`config.mk`:
```
export PLATFORM = asap7
export DESIGN_NAME = count_enable_mc
export DESIGN_NICKNAME = d
export VERILOG_FILES = /design/src/rtl/count_enable_mc_pkg.sv /design/src/rtl/count_enable_ch.sv /design/src/rtl/count_enable_mc.sv
export SDC_FILE = /design/constraint.sdc
export NUM_CORES = 1
export LEC_CHECK = 0
export ABC_AREA = 1
export CAP_MARGIN = 20
export CORE_MARGIN = 1.2
export CORE_UTILIZATION = 31
export CORNER = TC
export DETAILED_ROUTE_END_ITERATION = 16
export DONT_BUFFER_PORTS = 1
export GPL_TIMING_DRIVEN = 0
export SETUP_SLACK_MARGIN = 30.0
export SLEW_MARGIN = 30
export SYNTH_ARGS = -nofsm -noshare
export SYNTH_HDL_FRONTEND = slang
export SYNTH_SLANG_ARGS = --single-unit
```
`constraint.sdc`:
```
# times in ps, capacitances in fF
create_clock -name i_clk -period 655 [get_ports i_clk]
set_input_delay 65.5 -clock i_clk [delete_from_list [all_inputs] [get_ports i_clk]]
set_output_delay 65.5 -clock i_clk [all_outputs]
set_load 1 [all_outputs]
```
`src/rtl/count_enable_mc_pkg.sv`:
```
// Shared types for the multi-channel tick generator: channel modes, resync selects,
// channel FSM states and the control-path edge strobe bundle.
package count_enable_mc_pkg;

  typedef enum logic {
    MODE_FREE    = 1'b0,
    MODE_ONESHOT = 1'b1
  } tick_mode_e;

  typedef enum logic [1:0] {
    RS_NONE = 2'd0,
    RS_RISE = 2'd1,
    RS_FALL = 2'd2,
    RS_BOTH = 2'd3
  } resync_sel_e;

  typedef enum logic [1:0] {
    IDLE = 2'd0,
    RUN  = 2'd1,
    DONE = 2'd2
  } tick_ch_state_e;

  typedef struct packed {
    logic rising;
    logic falling;
  } edges_t;

  function automatic logic resync_hit(input edges_t e, input resync_sel_e sel);
    return (e.rising  && (sel == RS_RISE || sel == RS_BOTH)) ||
           (e.falling && (sel == RS_FALL || sel == RS_BOTH));
  endfunction

endpackage

```
`src/rtl/count_enable_ch.sv`:
```
// One tick channel: divides i_clk by a divisor latched at period boundaries, free or one-shot.
// All outputs registered, one cycle after the inputs that cause them; never stalls.
module count_enable_ch
  import count_enable_mc_pkg::*;
#(
  parameter int CNT_W       = 16,
  parameter int DEFAULT_DIV = 5
) (
  input  logic              i_clk,
  input  logic              i_reset_n,
  input  edges_t            edges,
  input  logic              enable,
  input  tick_mode_e        mode,
  input  resync_sel_e       resync_sel,
  input  logic [CNT_W-1:0]  div,
  output logic              tick,
  output logic [CNT_W-1:0]  count,
  output logic              done
);

  tick_ch_state_e   state;
  tick_mode_e       mode_q;
  logic [CNT_W-1:0] div_q;
  logic [CNT_W-1:0] div_eff;
  logic             resync;
  logic             wrap;

  // Divisors 0 and 1 both mean "tick every cycle".
  assign div_eff = (div <= CNT_W'(1)) ? CNT_W'(1) : div;
  assign resync  = resync_hit(edges, resync_sel);
  assign wrap    = (count == div_q - CNT_W'(1));

  always_ff @(posedge i_clk or negedge i_reset_n) begin
    if (!i_reset_n) begin
      state  <= IDLE;
      count  <= '0;
      div_q  <= CNT_W'(DEFAULT_DIV);
      mode_q <= MODE_FREE;
      tick   <= 1'b0;
      done   <= 1'b0;
    end else begin
      tick <= 1'b0;
      if (!enable) begin
        state <= IDLE;
        count <= '0;
        done  <= 1'b0;
      end else begin
        case (state)
          IDLE: begin
            state  <= RUN;
            count  <= '0;
            div_q  <= div_eff;
            mode_q <= mode;
          end
          RUN, DONE: begin
            // A resync restarts the period and beats a coincident wrap.
            if (resync) begin
              state  <= RUN;
              count  <= '0;
              done   <= 1'b0;
              div_q  <= div_eff;
              mode_q <= mode;
            end else if (state == RUN) begin
              if (wrap) begin
                count  <= '0;
                tick   <= 1'b1;
                div_q  <= div_eff;
                mode_q <= mode;
                if (mode_q == MODE_ONESHOT) begin
                  state <= DONE;
                  done  <= 1'b1;
                end
              end else begin
                count <= count + CNT_W'(1);
              end
            end
          end
          default: begin
            state <= IDLE;
            count <= '0;
            done  <= 1'b0;
          end
        endcase
      end
    end
  end

endmodule

```
`src/rtl/count_enable_mc.sv`:
```
// Multi-channel programmable clock-enable generator; channels are independent and share i_edges.
// Outputs registered per channel, one cycle after inputs; no backpressure.
module count_enable_mc
  import count_enable_mc_pkg::*;
#(
  parameter int NUM_CH      = 4,
  parameter int CNT_W       = 16,
  parameter int DEFAULT_DIV = 5
) (
  input  logic                           i_clk,
  input  logic                           i_reset_n,
  input  edges_t                         i_edges,
  input  logic [NUM_CH-1:0]              i_enable,
  input  tick_mode_e [NUM_CH-1:0]        i_mode,
  input  resync_sel_e [NUM_CH-1:0]       i_resync_sel,
  input  logic [NUM_CH-1:0][CNT_W-1:0]   i_div,
  output logic [NUM_CH-1:0]              o_tick,
  output logic [NUM_CH-1:0][CNT_W-1:0]   o_count,
  output logic [NUM_CH-1:0]              o_done
);

  for (genvar g = 0; g < NUM_CH; g++) begin : g_ch
    count_enable_ch #(
      .CNT_W       (CNT_W),
      .DEFAULT_DIV (DEFAULT_DIV)
    ) u_ch (
      .i_clk      (i_clk),
      .i_reset_n  (i_reset_n),
      .edges      (i_edges),
      .enable     (i_enable[g]),
      .mode       (i_mode[g]),
      .resync_sel (i_resync_sel[g]),
      .div        (i_div[g]),
      .tick       (o_tick[g]),
      .count      (o_count[g]),
      .done       (o_done[g])
    );
  end

endmodule
```
==> impl_results.md, run 1 <==
- Status: finished clean
- Yosys top cell area share: 33.7%
- Area delta synth->final: 17.5%
- Antenna-violating nets left: 0
- Pre-Repair DR Iteration Count: 4
- Async S/R FF share, synth: 100%
- DIE AREA: 654 µm²
- Critical Setup Path Class: flip-flop to flip-flop
- Final worst slack: 195 ps
- RePlAce Congestion: 0.553
- Cell Area, Synth: 166 µm²
- Total gr overflow: 0
- DRT M2 WL: 1400 µm
- First-pass GRT wire length: 5740 µm
- Clock root cell: BUFx8
- Die H: 25.6 µm
- RSZ-0062 raised after global routing: false
- Post-route setup TNS: 0 ps
- Final hold violation count: 0
- Worst Path Arrival: 511 ps
- CTS Buffer Depth: 2
- Htree depth: 4
- DR DRC count: 0
- Final Cycle Share: 70.2%
- Sequential Power Share: 28.3%
- CTS sink count: 148
- Top cell family by delay on the critical path: simple AND/OR/NAND/NOR gates
- IO Count: 156
- Starting Density: 31.4%
- Actual slew at the worst max-slew pin: 123 ps
- CTS tree: built
- Setup bufs post-CTS: 0
- Nets: 1593
- Slew Viols, Final: 0
- Routed via count: 11300
- Crit path depth: 15
- WL M3: 1820 µm
- WL final: 3760 µm
- Routed len/inst: 2.22 µm
- Period minus WS final: 460 ps
- Worst ir drop on vdd: 0.00166 V
- All-Layer GR Usage: 7.09%
- Chip width: 25.6 µm
- Hold path cells: 4
- HP Class: input port to flip-flop
- Vias per cell: 6.70
- Post-synthesis sequential area ratio: 33.7%
- Antenna diodes: 0
- Buf/Inv on CP: 4
- Synth Flop Type: DFFASRHQNx1
- Mean area per synthesized cell: 0.138 µm²
- Vias in the first global route: 10600
- Synth area leader: DFFASRHQNx1
- Initial DRC Count: 197
- Cell count of the worst reg-to-reg path: 15
- Leak: 0.135 µW
- Post-synthesis cell count: 1209
- Crit-path slowest cell: DFFASRHQNx1
- Top cells by area, synth: DFFASRHQNx1, XOR2x2, NAND2x1, NAND3x1, OAI21x1
- Share of layout cells above drive strength 1: 27.2%
- Netlist cell types: 40
- Gate power share: 34.7%
- Max_slew headroom: 61.5%
- Rows: 85
- Yosys reg bits: 148
- Clk Latency, worst-skew pair: 92 ps
- Core ar.: 530 µm²
- Largest net degree at the start of global routing: 147
- Hold_buf cts: 101
- Switching Fraction: 37.3%
- Max incr delay on CP: 77 ps
- CTS Buf Count: 17
- Most used cell, CP: NAND2x1
- Clk slew on worst S/H paths: 15 ps
- P_int: 581 µW
- Worst clock skew: 15.9 ps
- Sw Pwr: 346 µW
- Fmax: 2180 MHz
- P per Cell Area: 4740 nW/µm²
- Worst EP required: 706 ps
- Final Setup Violations: 0
- Routed M4 length: 386 µm
- Worst setup SP type: flip-flop
- Clk pwr share: 37.0%
- Synth Warn #: 1
- Critical path fanouts, max: 10
- Crit-path cells: NAND2x2 -> NOR2x2 -> BUFx6f -> NAND2x2 -> NOR2x1 -> XOR2x2 -> XOR2x2 -> NAND2x1 -> INVx1 -> NAND2x1 -> AOI21x1 -> BUFx6f -> NAND2x1 -> BUFx2 -> OAI21x1
- MaxCap Viol Count: 0
- Element type at the critical path end: flip-flop
- Hpwl dp: 2870 µm
- Worst slack, placed: 209 ps
- IO Port Bufs: 0
-- worst min-delay path, cell delays in order --
cell     delay (ps)
OR5x1            16
OAI21x1          10
NAND3x1          18
NAND2x1          10
-- power by group through the flow --
stage	clock [µW]	sequential, µW	combinational (µW)
after global placement	0	267	295
after floorplan	0	260	276
final	343	262	322
after CTS	347	263	318
after global routing	359	265	339
after detailed placement	0	267	297
-- cells in the final DEF (no fill, tap or decap), types with 6 or more instances in the layout --
cell type / n
BUFx3: 6
NOR2x2: 19
AND2x2: 38
OR3x1: 11
INVx1: 158
AOI21x1: 22
AO21x1: 47
OA21x2: 14
OR4x1: 11
OR5x1: 9
BUFx16f: 16
NOR3x1: 21
NAND3x1: 82
XOR2x1: 7
DFFASRHQNx1: 148
XNOR2x2: 19
NAND2x1: 166
XOR2x2: 94
TIEHIx1: 148
AND3x1: 53
AO32x1: 12
NOR2x1: 101
BUFx2: 151
OAI21x1: 95
NAND2x2: 12
AND4x1: 9
-- routing by layer --
layer  share of wire, %  vias to the layer above  global-route usage [%]
M6                    0                        0                       0
M5                  4.0                        0                    2.31
M3                   48                      531                    14.0
M1                    -                     4357                       -
M7                    0                        -                       0
M4                   10                      116                    3.41
M2                   37                     6324                    15.1
-- cell type report --
cell class              instances  area [µm²]
clock inverters                 8       0.758
flip-flops and latches        148        56.1
clock buffers                  24        6.44
repair buffers                134        10.6
multi-input cells             865        99.8
fillers                      2506         335
plain buffers                  35        3.54
well taps                     170        4.96
inverters                     160        7.03
tie cells                     148        6.47
-- stage by stage --
step / utilization [%] / cell area (µm²) / hold WS [ps] / power, µW / instances
6_report: 36.9 / 196 / 3.48 / 927 / 1692
4_1_cts: 36.3 / 193 / 0.0195 / 928 / 1659
5_1_grt: 36.9 / 196 / 0.172 / 963 / 1692
3_5_place_dp: 33.5 / 178 / 52.3 / 565 / 1526
3_3_place_gp: 33.5 / 178 / 52.6 / 562 / 1526
2_1_floorplan: - / 173 / 38.8 / 536 / 1356
-- cells in the mapped netlist, types with 3 or more instances --
library cell	number
NOR3x1	21
BUFx2	18
AOI22x1	3
AO21x1	47
NAND2x1	166
BUFx3	6
NOR2x2	19
AND4x1	9
AND3x1	53
AO22x1	3
NOR2x1	101
AOI21x1	22
AND2x4	3
BUFx6f	5
DFFASRHQNx1	148
NAND2x2	12
XNOR2x2	19
OR5x1	9
NAND3x1	82
OAI21x1	95
OR4x1	11
XOR2x1	7
XOR2x2	94
OR2x2	5
OA21x2	14
AND2x2	38
AO32x1	12
OR3x1	11
INVx1	158
-- worst paths after layout --
path                       slack, ps                     end             startpoint
setup / recovery                 195  g_ch[1].u_ch.div_q[10]  g_ch[1].u_ch.div_q[1]
hold / removal                     3   g_ch[0].u_ch.div_q[0]               i_div[8]
setup reg to reg                 195  g_ch[1].u_ch.div_q[10]  g_ch[1].u_ch.div_q[1]
hold reg to reg                   57     g_ch[2].u_ch.mode_q    g_ch[2].u_ch.mode_q
max in group asynchronous        547   g_ch[0].u_ch.div_q[0]              i_reset_n
min in group asynchronous         11   g_ch[1].u_ch.count[1]              i_reset_n
-- registers in the layout, summed over array words and instances (netlist names) --
| signal | flops |
|---|---|
| g_ch.u_ch.div_q | 64 |
| g_ch.u_ch.done | 4 |
| g_ch.u_ch.mode_q | 4 |
| g_ch.u_ch.tick | 4 |
| g_ch.u_ch.count | 64 |
| g_ch.u_ch.state | 8 |
-- logic make-up after synthesis --
| family | count (synthesis) | share of synthesized area (%) |
|---|---|---|
| AOI/OAI and AO/OA | 202 | 13.5 |
| xor gates and xnor gates | 120 | 11.6 |
| adders and majority gates | 1 | 0.0788 |
| buffers and inverters | 195 | 6.35 |
| DFF | 148 | 33.7 |
| other | 1 | 0.0263 |
| and+or+nand+nor | 542 | 34.8 |
Power figures use the tool's default switching activity.
==> run 2: changes to the inputs <==
==> constraint.sdc (replaced) <==
# times in ps, capacitances in fF
create_clock -name i_clk -period 465 [get_ports i_clk]
set_input_delay 46.5 -clock i_clk [delete_from_list [all_inputs] [get_ports i_clk]]
set_output_delay 46.5 -clock i_clk [all_outputs]
set_load 1 [all_outputs]
==> impl_results.md, run 2 (synthesis gave the netlist of run 1 again) <==
- CTS Buf Count: 17 (unchanged)
- Power, Total: 1360 µW (+47%)
- GRT busiest layer: M2
- Htree depth: 4 (unchanged)
- Antenna-violating nets left: 0 (unchanged)
- Area delta synth->final: 24.3%
- Worst Path Arrival: 496 ps (-15 ps)
- Routed len/inst: 2.11 µm (-5.0%)
- Leak: 0.148 µW (+9.4%)
- Crit-path cells: NAND2x1 -> NOR2x1 -> NAND2x1 -> NOR2x2 -> XOR2x2 -> NOR2x1 -> NOR2x1 -> NAND2x1 -> NOR2x1 -> NAND2x2 -> NAND2x2 -> BUFx3 -> NAND3x1 -> BUFx2 -> OAI21x1 -> BUFx2
- Total gr overflow: 0 (unchanged)
- Nets: 1730 (+8.6%)
- Critical path fanouts, max: 5 (-5)
- Final Setup Violations: 0 (unchanged)
- Worst EP required: 540 ps (-167 ps)
- P per Cell Area: 6590 nW/µm² (+39%)
- Clk slew on worst S/H paths: 15 ps (about the same)
- M3 Usage GRT: 14.6% (+0.57 points)
- Worst ir drop on vdd: 0.00246 V (+49%)
- Largest net degree at the start of global routing: 149 (+1.4%)
- CTS Buffer Depth: 2 (unchanged)
- Commonest non-fill, non-tap cell in the layout: BUFx2
- Antenna diodes: 0 (unchanged)
- M2 Track Usage GR: 15.1% (+0.016 points)
- RSZ-0062 raised after global routing: false
- DR DRC count: 0 (unchanged)
- Rows: 85 (unchanged)
- RePlAce Congestion: 0.553 (unchanged)
- Fmax: 2370 MHz (+9.1%)
- Chip width: 25.6 µm (unchanged)
- DIE AREA: 654 µm² (unchanged)
- MaxCap Viol Count: 0 (unchanged)
- Starting Density: 31.4% (unchanged)
- Post-route setup TNS: 0 ps (unchanged)
- Commonest cells after routing, fill and taps aside: BUFx2, NAND2x1, INVx1
- IO Port Bufs: 0 (unchanged)
- Critical Setup Path Class: flip-flop to flip-flop
- GR Util M4: 3.34% (-0.065 points)
- CTS tree: built
- Worst clock skew: 15.7 ps (-0.187 ps)
- Top flop regs: g_ch.u_ch.count x64, g_ch.u_ch.div_q x64, g_ch.u_ch.state x8
- Status: finished clean
- Die H: 25.6 µm (unchanged)
- Max_slew headroom: 66.0% (+4.5 points)
- Top cell family by delay on the critical path: simple AND/OR/NAND/NOR gates
- Fillers: 2524 (+0.72%)
- Core ar.: 530 µm² (unchanged)
- Initial DRC Count: 223 (+13%)
- Pre-Repair DR Iteration Count: 4 (unchanged)
- Worst setup SP type: flip-flop
- Final hold violation count: 0 (unchanged)
- Clock root cell: BUFx8
- IO Count: 156 (unchanged)
- Max incr delay on CP: 85 ps (+8 ps)
- Routed via count: 12000 (+5.5%)
- Clk Latency, worst-skew pair: 92 ps (about the same)
- Most used cell, CP: NOR2x1
- HP Class: input port to flip-flop
- Slew Viols, Final: 0 (unchanged)
- First-pass GRT wire length: 5870 µm (+2.2%)
- All-Layer GR Usage: 7.20% (+0.11 points)
- Vias per cell: 6.54 (-2.4%)
- Buf/Inv on CP: 3 (-1)
- Period minus WS final: 421 ps (-38.3 ps)
- Actual slew at the worst max-slew pin: 109 ps (-14.3 ps)
- Crit-path slowest cell: DFFASRHQNx1
- Share of layout cells above drive strength 1: 33.5% (+6.3 points)
- Final Cycle Share: 90.6% (+20 points)
- WL final: 3860 µm (+2.7%)
- CTS sink count: 148 (unchanged)
- Hpwl dp: 2870 µm (unchanged)
- Vias in the first global route: 11100 (+4.7%)
- Element type at the critical path end: flip-flop
==> run 2: cell types whose count changed in the layout (fill, tap and decap cells not counted), sizes merged <==
cell  change
BUF     +137
==> run 2: through the flow <==
stage | util (%) | hold slack, ps | setup slack [ps] | std cells | instance area (µm²)
floorplan | - | 19.8 | 58.2 | 1356 | 173
global placement | 33.5 | 33.6 | 20.0 | 1526 | 178
detailed placement | 33.5 | 33.3 | 19.5 | 1526 | 178
CTS | 37.7 | 0.722 | 32.0 | 1755 | 200
global route | 39.0 | -0.0368 | 26.9 | 1829 | 207
finish | 39.0 | 1.72 | 43.7 | 1829 | 207
==> run 2: metal layers <==
| layer | vias up | routed length [µm] | share of wire [%] |
|---|---|---|---|
| M7 | - | 0 | 0 |
| M1 | 4629 | - | - |
| M6 | 0 | 0 | 0 |
| M2 | 6637 | 1430 | 37 |
| M4 | 114 | 380 | 9.8 |
| M5 | 0 | 150 | 3.9 |
| M3 | 574 | 1900 | 49 |
==> run 2: timing repair <==
action / in CTS / in global routing
setup buffers: 9 / 37
pin swaps: 3 / 11
hold buffers: 188 / 35
endpoints found under the hold margin: 232 / 52
setup endpoints to repair: 43 / 77
==> run 2: final timing paths <==
| check | startpoint | endpoint | slack (ps) | cells past startpoint |
|---|---|---|---|---|
| setup / recovery | g_ch[3].u_ch.div_q[12] | g_ch[3].u_ch.div_q[4] | 44 | 16 |
| hold / removal | i_div[49] | g_ch[3].u_ch.div_q[1] | 2 | 5 |
| setup reg to reg | g_ch[3].u_ch.div_q[12] | g_ch[3].u_ch.div_q[4] | 44 | 16 |
| hold reg to reg | g_ch[2].u_ch.mode_q | g_ch[2].u_ch.mode_q | 57 | 1 |
| max in group asynchronous | i_reset_n | g_ch[2].u_ch.div_q[2] | 309 | 6 |
| min in group asynchronous | i_reset_n | g_ch[0].u_ch.div_q[0] | 10 | 5 |
==> run 2: final cells by class <==
cell class | count | area, µm² | area share [%]
Multi-Input combinational cell | 865 | 100 | 48.4
Sequential cell | 148 | 56.1 | 27.1
Timing Repair Buffer | 271 | 21.5 | 10.4
Inverter | 160 | 7.03 | 3.40
Tie cell | 148 | 6.47 | 3.13
Clock buffer | 24 | 6.44 | 3.11
Tap cell | 170 | 4.96 | 2.40
Buffer | 35 | 3.60 | 1.74
Clock inverter | 8 | 0.758 | 0.366
==> run 2: power breakdown <==
| group | internal, µW | switching, µW | total [µW] |
|---|---|---|---|
| clock | 303 | 181 | 484 |
| combinational | 244 | 273 | 517 |
| sequential | 312 | 50.3 | 362 |
| total | 858 | 505 | 1360 |
==> run 2: worst min-delay path, delay by kind of cell <==
family	cells	cell delay (ps)
simple gates	1	12
compound gates	1	6
buf+inv	3	51
